## src/rtl/calc_sequencer.sv

```systemverilog
// calc_sequencer: confirm-driven operand/operator sequencer with a small signed ALU.
// Define CALC_SEQUENCER_DIV_EN to build the iterative restoring divider used for op_sel=11.
module calc_sequencer (
    input  logic        clk,
    input  logic        reset,
    input  logic        confirm,
    input  logic        cancel,
    input  logic [1:0]  op_sel,
    input  logic [5:0]  operand1,
    input  logic [5:0]  operand2,
    output logic [2:0]  state,
    output logic [11:0] result,
    output logic        result_valid,
    output logic        error,
    output logic        busy
);

    typedef enum logic [2:0] {
        StIdle  = 3'b000,
        StOp1   = 3'b001,
        StOp1Wr = 3'b010,
        StOp2   = 3'b011,
        StOp2Wr = 3'b100,
        StCalc  = 3'b101,
        StDone  = 3'b110
    } state_t;

    state_t      state_q, state_d;
    logic        confirm_prev_q;
    logic        confirm_edge;
    logic [1:0]  op_q, op_d;
    logic [11:0] result_q, result_d;
    logic        error_q, error_d;
    logic [11:0] a_ext, b_ext;

`ifdef CALC_SEQUENCER_DIV_EN
    logic [2:0] cnt_q;
    logic [5:0] rem_q, rem_d;
    logic [5:0] quo_q, quo_d;
    logic [5:0] dvs_q, dvs_d;
    logic       neg_q, neg_d;
    logic [6:0] rem_shift;

    // Partial remainder shifted left with the next dividend bit from the quotient register.
    assign rem_shift = {rem_q, quo_q[5]};
`endif

    assign confirm_edge = confirm & ~confirm_prev_q;
    assign a_ext        = {{6{operand1[5]}}, operand1};
    assign b_ext        = {{6{operand2[5]}}, operand2};

    assign state        = state_q;
    assign result       = result_q;
    assign error        = error_q;
    assign result_valid = (state_q == StDone);
    assign busy         = (state_q == StCalc);

    always_comb begin
        state_d  = state_q;
        op_d     = op_q;
        result_d = result_q;
        error_d  = error_q;
`ifdef CALC_SEQUENCER_DIV_EN
        rem_d    = rem_q;
        quo_d    = quo_q;
        dvs_d    = dvs_q;
        neg_d    = neg_q;
`endif
        if (cancel) begin
            state_d  = StIdle;
            result_d = '0;
            error_d  = 1'b0;
        end else begin
            case (state_q)
                StIdle:  if (confirm_edge) state_d = StOp1;
                StOp1:   if (confirm_edge) state_d = StOp1Wr;
                StOp1Wr: state_d = StOp2;
                StOp2:   if (confirm_edge) state_d = StOp2Wr;
                StOp2Wr: begin
                    state_d = StCalc;
                    op_d    = op_sel;
                end
                StCalc: begin
                    case (op_q)
                        2'b00: begin
                            result_d = a_ext + b_ext;
                            error_d  = 1'b0;
                            state_d  = StDone;
                        end
                        2'b01: begin
                            result_d = a_ext - b_ext;
                            error_d  = 1'b0;
                            state_d  = StDone;
                        end
                        2'b10: begin
                            result_d = a_ext * b_ext;
                            error_d  = 1'b0;
                            state_d  = StDone;
                        end
                        default: begin
`ifdef CALC_SEQUENCER_DIV_EN
                            if (cnt_q == 3'd0) begin
                                if (operand2 == 6'd0) begin
                                    result_d = '0;
                                    error_d  = 1'b1;
                                    state_d  = StDone;
                                end else begin
                                    // Magnitudes fit in 6 unsigned bits, including |-32|.
                                    neg_d = operand1[5] ^ operand2[5];
                                    rem_d = '0;
                                    quo_d = operand1[5] ? 6'd0 - operand1 : operand1;
                                    dvs_d = operand2[5] ? 6'd0 - operand2 : operand2;
                                end
                            end else if (cnt_q == 3'd7) begin
                                result_d = neg_q ? 12'd0 - {6'd0, quo_q} : {6'd0, quo_q};
                                error_d  = 1'b0;
                                state_d  = StDone;
                            end else begin
                                quo_d = {quo_q[4:0], 1'b0};
                                if (rem_shift >= {1'b0, dvs_q}) begin
                                    rem_d    = rem_shift[5:0] - dvs_q;
                                    quo_d[0] = 1'b1;
                                end else begin
                                    rem_d = rem_shift[5:0];
                                end
                            end
`else
                            result_d = '0;
                            error_d  = 1'b1;
                            state_d  = StDone;
`endif
                        end
                    endcase
                end
                StDone: begin
                    if (confirm_edge) begin
                        state_d = StOp1;
                        error_d = 1'b0;
                    end
                end
                default: state_d = StIdle;
            endcase
        end
    end

    always_ff @(posedge clk) begin
        if (reset) begin
            state_q        <= StIdle;
            confirm_prev_q <= 1'b0;
            op_q           <= 2'b00;
            result_q       <= '0;
            error_q        <= 1'b0;
        end else begin
            state_q        <= state_d;
            confirm_prev_q <= confirm;
            op_q           <= op_d;
            result_q       <= result_d;
            error_q        <= error_d;
        end
    end

`ifdef CALC_SEQUENCER_DIV_EN
    always_ff @(posedge clk) begin
        if (reset) begin
            cnt_q <= '0;
            rem_q <= '0;
            quo_q <= '0;
            dvs_q <= '0;
            neg_q <= 1'b0;
        end else begin
            // Counts cycles spent in the calculate state; restarts on every entry.
            if (state_q == StCalc && state_d == StCalc) begin
                cnt_q <= cnt_q + 3'd1;
            end else begin
                cnt_q <= '0;
            end
            rem_q <= rem_d;
            quo_q <= quo_d;
            dvs_q <= dvs_d;
            neg_q <= neg_d;
        end
    end
`endif

endmodule
```

## config.mk

```make
export PLATFORM = asap7
export DESIGN_NAME = calc_sequencer
export DESIGN_NICKNAME = d
export VERILOG_FILES = /design/src/rtl/calc_sequencer.sv
export SDC_FILE = /design/constraint.sdc
export NUM_CORES = 1
export LEC_CHECK = 0
export BUFFER_PORTS_ARGS = -buffer_cell BUFx4_ASAP7_75t_R
export CAP_MARGIN = 20
export CELL_PAD_IN_SITES_DETAIL_PLACEMENT = 0
export CELL_PAD_IN_SITES_GLOBAL_PLACEMENT = 1
export CORE_ASPECT_RATIO = 1.4
export CORE_MARGIN = 0.75
export CORE_UTILIZATION = 50
export CORNER = TC
export DETAILED_ROUTE_END_ITERATION = 7
export PLACE_DENSITY = 0.95
export SYNTH_ARGS = -nofsm -noshare
export SYNTH_HDL_FRONTEND = slang
export SYNTH_SLANG_ARGS = --single-unit
export TNS_END_PERCENT = 1
```

## constraint.sdc

```tcl
# times in ps, capacitances in fF
create_clock -name clk -period 1390 [get_ports clk]
set_clock_uncertainty 15 [all_clocks]
set_input_delay 208.5 -clock clk [delete_from_list [all_inputs] [get_ports clk]]
set_output_delay 208.5 -clock clk [all_outputs]
set_load 10 [all_outputs]
```

==> results of run 1 <==
[power groups by stage]
stage                     Sequential, mW  Clock [mW]  Combinational [mW]
after floorplan                   0.0169           0              0.0570
after global placement            0.0170           0              0.0614
after detailed placement          0.0170           0              0.0621
after CTS                         0.0163      0.0103              0.0621
after global routing              0.0163      0.0109              0.0653
final                             0.0163      0.0104              0.0617
[registers in the layout, summed over array words and instances, names as in the netlist]
signal,count
confirm_prev_q,1
error,1
op_q,2
result,12
state,3
[cells by family (layout without fill, tap and decap cells)]
logic type	count (synthesis)	count (layout)
AND/OR/NAND/NOR	109	109
buffers and inverters	71	95
AO/OA/AOI/OAI	59	59
adder cells (fa/ha/maj)	38	38
XOR/XNOR	30	30
flip-flops	19	19
[area by class of cell]
cell class,count,area (µm²),area share
multi-input cells,236,28.5,0.668
repair buffers,35,3.57,0.0838
clock buffers,4,0.423,0.00992
flip-flops and latches,19,5.54,0.130
well taps,74,2.16,0.0506
inverters,56,2.45,0.0575
[stage by stage]
step                setup slack [ps]  std cells
finish                           631        424
global route                     610        424
CTS                              630        424
detailed placement               576        420
global placement                 589        420
floorplan                        618        326
[routing by layer]
layer,routed length (µm),global-route usage,vias to the layer above
M1,-,-,1020
M2,229,0.179,1424
M3,349,0.180,117
M4,46,0.00958,17
M5,13,0.0190,0
M6,0,0,0
M7,0,0,-
[placed cells by master (no fill, tap or decap), types with 14 or more instances in the layout]
cell	instances
AND2x2	38
AO21x1	17
BUFx4	35
DFFHQNx1	19
FAx1	30
INVx1	56
NAND2x1	25
NOR2x1	14
OA211x2	19
XNOR2x2	22
[critical path: cells and delay by family]
family,cells,cell delay (ps)
compound gates,5,132
buf+inv,4,91
simple gates,2,63
xor+xnor,1,34
fa+ha+maj,5,250
[worst max-delay path by stage]
stage	endpoint	slack (ps)
2_1_floorplan	result[9]$_SDFFE_PP0P_	618
3_3_place_gp	result[9]$_SDFFE_PP0P_	589
3_5_place_dp	result[9]$_SDFFE_PP0P_	576
4_1_cts	result[9]$_SDFFE_PP0P_	630
5_1_grt	result[9]$_SDFFE_PP0P_	610
6_report	result[9]$_SDFFE_PP0P_	631
==> impl_results.md, run 1 <==
* FF-to-FF setup slack at 1035 ps
* Type of origin of the critical path: input port
* Post-synth top flop: DFFHQNx1
* Worst R2R Path Depth at 5
* Most numerous cell on the critical path: FAx1
* Fmax at 1320 MHz
* Hold path depth at 2
* IO Count at 36
* Final GP Congestion at 0.544
* XOR/XNOR Fraction of Synth Area at 0.128
* CTS buffer count at 3
* Fin area at 42.6 µm²
* Status: complete, no violations
* Critical Path Source: operand1[0]
* Pleak at 35.6 nW
* DP Area at 42.2 µm²
* CTS sink count at 19
* Reg-to-reg endpoint: result[5]$_SDFFE_PP0P_
* Post-CTS setup buffers at 0
* Crit path capture type: register
* Pwr Total at 0.0884 mW
* Starting DRT DRC Count at 74
* Final TNS setup at 0 ps
* Area share of and/or/nand/nor cells after synthesis at 0.262
* Synth Warn # at 1
* Final period util at 0.546
* Switch share at 0.392
* Worst hold start: error$_SDFFE_PP0P_
* Vias in the first global route at 2597
* Mapped Nets at 374
* Final setup fails at 0
* Critical path cell sequence: BUFx4 > INVx1 > AND2x2 > FAx1 > INVx1 > FAx1 > INVx1 > FAx1 > FAx1 > AND2x2 > FAx1 > AO21x1 > OA211x2 > AO21x1 > XOR2x2 > AO21x1 > OA211x2
* Share of the synthesized area in the top cell type at 0.162
* Flop pwr share at 0.184
* Die area at 104 µm²
* Via count at 2578
* Crit path DAT at 779 ps
* Pin count of the biggest net entering global routing at 18
* Htree depth at 1
* Die extent in x at 8.84 µm
* Wire per inst at 1.50 µm
* Initial DRT Pass Iterations at 2
* Tmin final at 759 ps
* PortBufs at 35
* Mapped Avg Cell Area at 0.116 µm²
* Slew HR at 0.603
* Clk buf depth at 2
* Clk network pwr share at 0.117
* Sw power at 0.0347 mW
* Async set-reset flop share out of synthesis at 0
* Initial Util at 0.519
* Final Max Tran Viols at 0
* R2r startpoint: op_q[0]$_SDFFE_PP0P_
* Crit path max fanout at 10
* Combinational share of power at 0.698
* CP max stage cell: FAx1
* Placed wire-length estimate at 545 µm
* Ant diodes at 0
* Row cnt at 37
* Worst-path clk slew at 32 ps
* RSZ-0062 raised after global routing: no
* CTS tree: built
* Finished Core Util at 0.585
* WHS Endpoint: error$_SDFFE_PP0P_
* Largest stage delay, worst path at 79 ps
* Max Cap Violations at 0
* Global route overflow at 0
* DR DRC count at 0
* Ratio of cells with drive above 1 in the final layout at 0.431
* FILL cells at 403
* Unique masters post-synth at 31
* Area delta synth->final at 12.9%
* WHS at 51.1 ps
* Top-count cell post-synth: INVx1
* Worst-margin pin slew at 127 ps
* CP Class: in2reg
* Layout Nets at 399
* WL final at 638 µm
* Post-synthesis compound-gate area fraction at 0.174
* Internal Pwr Total at 0.0537 mW
* Largest family of logic cells by synthesized area: simple AND/OR/NAND/NOR gates
* CTS resizes at 0
* Clock Latency Late Sink at 47 ps
* Final Hold Fails at 0
* Seq/Total Area, Yosys at 0.147
* Top cell type by total area after synthesis: FAx1
* Area contributors post-synth: FAx1 16%, DFFHQNx1 15%, XNOR2x2 9.3%
* Total GRT Usage at 0.0808
* Area of the core at 72.8 µm²
* Global-route wire length before repair at 1.13 mm
* Adder-cell area share of the yosys netlist at 0.190
* Critical Path RT at 1410 ps
* Clk root buf: BUFx2
* Via density per instance at 6.08
* Hold Path Class: reg2reg
* Post-Syn Area at 37.8 µm²
* P per Cell Area at 2070 nW/µm²
* Peak VDD IR at 512 µV
* Chip height at 11.8 µm
* Synth top cells by count: 56 x INVx1, 38 x AND2x2, 30 x FAx1, 25 x NAND2x1, 22 x XNOR2x2
* ANT nets after route at 0
* Cells after synthesis at 326
* CTS hold repair buffers at 0
* Synth Register Bits at 19
No activity file was read; power rests on OpenSTA's default activity.
==> run 2, diff against run 1 <==
--- a/config.mk
+++ b/config.mk
@@ -11,10 +11,10 @@
 export CELL_PAD_IN_SITES_GLOBAL_PLACEMENT = 1
 export CORE_ASPECT_RATIO = 1.4
 export CORE_MARGIN = 0.75
-export CORE_UTILIZATION = 50
+export CORE_UTILIZATION = 46
 export CORNER = TC
 export DETAILED_ROUTE_END_ITERATION = 7
-export PLACE_DENSITY = 0.95
+export PLACE_DENSITY = 0.92
 export SYNTH_ARGS = -nofsm -noshare
 export SYNTH_HDL_FRONTEND = slang
 export SYNTH_SLANG_ARGS = --single-unit
==> constraint.sdc (replaced) <==
# times in ps, capacitances in fF
create_clock -name clk -period 740 [get_ports clk]
set_clock_uncertainty 15 [all_clocks]
set_input_delay 111 -clock clk [delete_from_list [all_inputs] [get_ports clk]]
set_output_delay 111 -clock clk [all_outputs]
set_load 10 [all_outputs]
==> run 2 against run 1 <==
Against the previous run: core utilization is 5.4 points lower; via count is 0.50% higher; clock power is 40% higher; largest cell class unchanged; first-iteration DRC count is 9.5% lower; count of clock-buffer cells in the layout stayed put; global-route usage is 0.77 points lower; sequential share of layout area hardly changed.
==> impl_results.md, run 2 (synthesis gave the netlist of run 1 again) <==
* Status: complete, no violations
* Area delta synth->final at 12.9%
* Critical Path RT at 759 ps
* Global-route wire length before repair at 1.11 mm
* Max Cap Violations at 0
* Wire per inst at 1.50 µm
* Final Hold Fails at 0
* P per Cell Area at 3790 nW/µm²
* Global route overflow at 0
* Die extent in x at 9.16 µm
* Register area at 5.54 µm²
* CTS sink count at 19
* Worst-path clk slew at 31 ps
* WHS Endpoint: error$_SDFFE_PP0P_
* Via density per instance at 6.05
* Initial DRT Pass Iterations at 4
* Fmax at 1520 MHz
* Final TNS setup at 0 ps
* Commonest non-fill, non-tap cells in the layout: 56 x INVx1, 38 x AND2x2, 35 x BUFx4
* Total GRT Usage at 0.0731
* Hold Path Class: reg2reg
* RSZ-0062 raised after global routing: no
* Crit path DAT at 678 ps
* Htree depth at 1
* Final GP Congestion at 0.536
* WL final at 642 µm
* Worst hold start: error$_SDFFE_PP0P_
* Starting DRT DRC Count at 67
* Clk buf depth at 2
* Final Max Tran Viols at 0
* Final setup fails at 0
* Max reg flops at 12
* Most common cell after layout, fill and taps aside: INVx1
* Hold path depth at 2
* Vias in the first global route at 2545
* Via count at 2591
* Type of origin of the critical path: input port
* Area of the multi-input gates at 28.5 µm²
* Pin count of the biggest net entering global routing at 18
* CTS hold repair buffers at 0
* Post-CTS setup buffers at 0
* Initial Util at 0.471
* Worst slack at placement at 29.5 ps
* Setup ws final at 80.9 ps
* Worst R2R Path Depth at 5
* Clk root buf: BUFx2
* Finished Core Util at 0.532
* CTS buffer count at 3
* Placed wire-length estimate at 550 µm
* Pleak at 35.3 nW
* R2r startpoint: op_q[0]$_SDFFE_PP0P_
* Worst-margin pin slew at 127 ps
* CP Class: in2reg
* DR DRC count at 0
* Ant diodes at 0
* Ratio of cells with drive above 1 in the final layout at 0.431
* Area of the core at 80.2 µm²
* Die area at 112 µm²
* Crit path capture type: register
* Clock Latency Late Sink at 46 ps
* PortBufs at 35
* CTS resizes at 0
* Slew HR at 0.602
* Chip height at 12.2 µm
* Crit path max fanout at 10
* IO Count at 36
* CTS tree: built
* FF-to-FF setup slack at 393 ps
* Layout Nets at 399
* FILL cells at 459
* Peak VDD IR at 1200 µV
* Tmin final at 659 ps
* ANT nets after route at 0
* Reg-to-reg endpoint: result[5]$_SDFFE_PP0P_
* Row cnt at 39
* Final period util at 0.891
-- run 2: cell types whose count changed in the layout (fill, tap and decap cells not counted) --
cell and change:
BUFx10 -1, BUFx2 +1
-- run 2: worst max-delay path by stage --
stage                     start                endpoint  slack [ps]  cells past startpoint
floorplan           operand1[0]  result[9]$_SDFFE_PP0P_          66                     17
global placement    operand1[0]  result[9]$_SDFFE_PP0P_          35                     17
detailed placement  operand1[0]  result[9]$_SDFFE_PP0P_          29                     17
CTS                 operand1[0]  result[9]$_SDFFE_PP0P_          84                     17
global route        operand1[0]  result[9]$_SDFFE_PP0P_          56                     17
finish              operand1[0]  result[9]$_SDFFE_PP0P_          81                     17
-- run 2: critical path, cell delays in order --
cell and delay, ps:
BUFx4 30, INVx1 20, AND2x2 27, FAx1 39, INVx1 19, FAx1 42
INVx1 20, FAx1 61, FAx1 79, AND2x2 36, FAx1 25, AO21x1 29
OA211x2 34, AO21x1 26, XOR2x2 34, AO21x1 17, OA211x2 26
-- run 2: through the flow --
stage / std cells / hold WS [ps] / instance area [µm²] / total power [mW]
floorplan: 326 / 49.1 / 37.8 / 0.139
global placement: 424 / 52.2 / 42.3 / 0.148
detailed placement: 424 / 53.0 / 42.3 / 0.149
CTS: 428 / 52.2 / 42.6 / 0.162
global route: 428 / 56.0 / 42.6 / 0.169
finish: 428 / 51.7 / 42.6 / 0.162
-- run 2: where the power goes --
group          switching, mW  leakage (nW)  internal, mW
Sequential          0.000294          4.17        0.0303
Combinational         0.0557          30.9        0.0607
Clock                0.00904         0.273       0.00552
Total                 0.0650          35.3        0.0965
-- run 2: routing by layer --
metal	vias to the layer above	track usage	wire, µm
M4	15	0.00968	45
M5	0	0.0158	12
M1	1021	-	-
M2	1430	0.159	234
M6	0	0	0
M7	-	0	0
M3	125	0.166	350
-- run 2: area by class of cell --
| cell class | instances | share of cell area |
|---|---|---|
| multi-input cells | 236 | 0.668 |
| flip-flops and latches | 19 | 0.130 |
| repair buffers | 35 | 0.0838 |
| inverters | 56 | 0.0575 |
| well taps | 78 | 0.0534 |
| clock buffers | 4 | 0.00684 |
==> run 3, diff against run 2 <==
--- a/config.mk
+++ b/config.mk
@@ -5,6 +5,7 @@
 export SDC_FILE = /design/constraint.sdc
 export NUM_CORES = 1
 export LEC_CHECK = 0
+export ABC_AREA = 1
 export BUFFER_PORTS_ARGS = -buffer_cell BUFx4_ASAP7_75t_R
 export CAP_MARGIN = 20
 export CELL_PAD_IN_SITES_DETAIL_PLACEMENT = 0
==> run 3 against run 2 <==
Against the previous run: non-clock buffer count up 1; core utilization grew 0.069 points; sequential share of layout area decreased by 0.69 points; synthesized area is 5.6% higher; count of clock-buffer cells in the layout unchanged; cell count grew 7.7%; synthesized cell count rose by 8.6%; critical path type unchanged; largest power group unchanged.
==> impl_results.md, run 3 <==
* Status: complete, no violations
* Cells after synthesis at 354
* Hold Path Class: reg2reg
* Critical Path RT at 770 ps
* ANT nets after route at 0
* FILL cells at 475
* Commonest non-fill, non-tap cells in the layout: 77 x INVx1, 38 x BUFx4, 35 x NAND2x1
* Worst-margin pin slew at 179 ps
* Ant diodes at 0
* Unique masters post-synth at 35
* Starting DRT DRC Count at 45
* Synth Warn # at 1
* Share of the synthesized area in the top cell type at 0.154
* Critical Path Source: operand2[1]
* Async set-reset flop share out of synthesis at 0
* CTS sink count at 19
* Pin count of the biggest net entering global routing at 15
* Htree depth at 1
* Total GRT Usage at 0.0744
* Most common cell after layout, fill and taps aside: INVx1
* Tmin final at 621 ps
* Initial DRT Pass Iterations at 2
* CTS tree: built
* WHS at 47.7 ps
* Slew HR at 0.441
* CTS buffer count at 3
* Crit path capture type: register
* Area contributors post-synth: FAx1 15%, DFFHQNx1 14%, INVx1 8.4%
* Ratio of cells with drive above 1 in the final layout at 0.310
* Top cell type by total area after synthesis: FAx1
* Die extent in x at 9.37 µm
* Crit path DAT at 651 ps
* Area delta synth->final at 12.9%
* Worst hold start: result[2]$_SDFFE_PP0P_
* RSZ-0062 raised after global routing: no
* Type of origin of the critical path: input port
* FF-to-FF setup slack at 415 ps
* Clk buf depth at 2
* Placed wire-length estimate at 589 µm
* Area of the core at 84.6 µm²
* Global route overflow at 0
* Global-route wire length before repair at 1.16 mm
* Wire per inst at 1.43 µm
* Synth Register Bits at 19
* DR DRC count at 0
* Row cnt at 40
* Post-CTS setup buffers at 0
* IO Count at 36
* Final GP Congestion at 0.538
* Top-count cell post-synth: INVx1
* Post-Syn Area at 39.9 µm²
* Vias in the first global route at 2698
* R2r startpoint: state[0]$_SDFFE_PP0P_
* Fin cells at 461
* Final period util at 0.839
* Die area at 117 µm²
* P per Cell Area at 3630 nW/µm²
* Via density per instance at 5.88
* Mapped Nets at 402
* Final TNS setup at 0 ps
* Final setup fails at 0
* Post-synth top flop: DFFHQNx1
* PortBufs at 35
* Layout Nets at 430
* CTS resizes at 0
* Pwr Total at 0.163 mW
* Clk root buf: BUFx4
* Reg-to-reg endpoint: error$_SDFFE_PP0P_
* Via count at 2710
* Mapped Avg Cell Area at 0.113 µm²
* Pleak at 35.6 nW
* Max Cap Violations at 0
* Fmax at 1610 MHz
* Crit path max fanout at 10
* Chip height at 12.5 µm
* Clock Latency Late Sink at 51 ps
* Final Hold Fails at 0
* Worst-path clk slew at 20 ps
* Peak VDD IR at 1000 µV
* Seq/Total Area, Yosys at 0.139
* Max reg flops at 12
* WL final at 657 µm
* CP Class: in2reg
* Placed Instances at 457
* Worst R2R Path Depth at 5
* Initial Util at 0.472
* Final Max Tran Viols at 0
* WHS Endpoint: result[2]$_SDFFE_PP0P_
* Synth top cells by count: 77 x INVx1, 35 x NAND2x1, 30 x FAx1, 20 x AND2x2, 20 x AO21x1
* Hold path depth at 1
* CTS hold repair buffers at 0
run 3: changes by cell type after synthesis, moves of 8 or more:
cell     previous run  this run
OAI21x1             7        15
INVx1              56        77
XNOR2x2            22         6
AOI21x1             2        19
OA211x2            19         4
AND2x2             38        20
OA21x2              7        15
NAND2x1            25        35
run 3: kinds of logic after synthesis:
family                     after synthesis  synth area share
AOI/OAI and AO/OA                       86             0.248
xor gates and xnor gates                20            0.0808
adders and majority gates               31             0.157
buffers and inverters                   95             0.123
DFF                                     19             0.139
and+or+nand+nor                        103             0.252
run 3: how the worst max path moves through the flow:
stage | to | cells past startpoint
2_1_floorplan | result[9]$_SDFFE_PP0P_ | 17
3_3_place_gp | result[9]$_SDFFE_PP0P_ | 16
3_5_place_dp | result[9]$_SDFFE_PP0P_ | 18
4_1_cts | result[9]$_SDFFE_PP0P_ | 16
5_1_grt | result[9]$_SDFFE_PP0P_ | 16
6_report | result[9]$_SDFFE_PP0P_ | 16
run 3: layout make-up:
type	count	area (µm²)	area share
clock buffers	4	0.379	0.00842
inverters	82	3.67	0.0816
multi-input cells	240	29.4	0.654
flip-flops and latches	19	5.54	0.123
well taps	80	2.33	0.0518
repair buffers	36	3.66	0.0813
run 3: critical path, stage by stage:
cell,delay (ps)
BUFx4,35
AND2x2,30
FAx1,38
INVx1,17
XOR2x2,39
FAx1,137
FAx1,48
AND2x2,35
FAx1,23
INVx1,19
AND3x1,32
INVx1,12
NAND2x1,12
XNOR2x2,36
NAND2x1,12
AOI21x1,11
run 3: per-layer routing:
| metal | up-vias | global-route usage | wire length (µm) | part of all wire |
|---|---|---|---|---|
| M1 | 1090 | - | - | - |
| M2 | 1502 | 0.160 | 243 | 0.37 |
| M3 | 106 | 0.170 | 368 | 0.56 |
| M4 | 12 | 0.00978 | 33 | 0.050 |
| M5 | 0 | 0.0173 | 12 | 0.018 |
| M6 | 0 | 0 | 0 | 0 |
| M7 | - | 0 | 0 | 0 |
run 3: report_power, final:
| part | total (mW) | internal, mW | switching (mW) |
|---|---|---|---|
| Clock | 0.0176 | 0.00868 | 0.00889 |
| Sequential | 0.0312 | 0.0307 | 0.000482 |
| Combinational | 0.115 | 0.0490 | 0.0655 |
run 3: through the flow:
step                      worst slack, ps  area [µm²]   util
after CTS                             119        45.0  0.532
after global placement               67.5        44.6  0.528
after detailed placement             60.6        44.6  0.528
after global routing                 97.6        45.0  0.532
final                                 119        45.0  0.532
after floorplan                       109        39.9      -
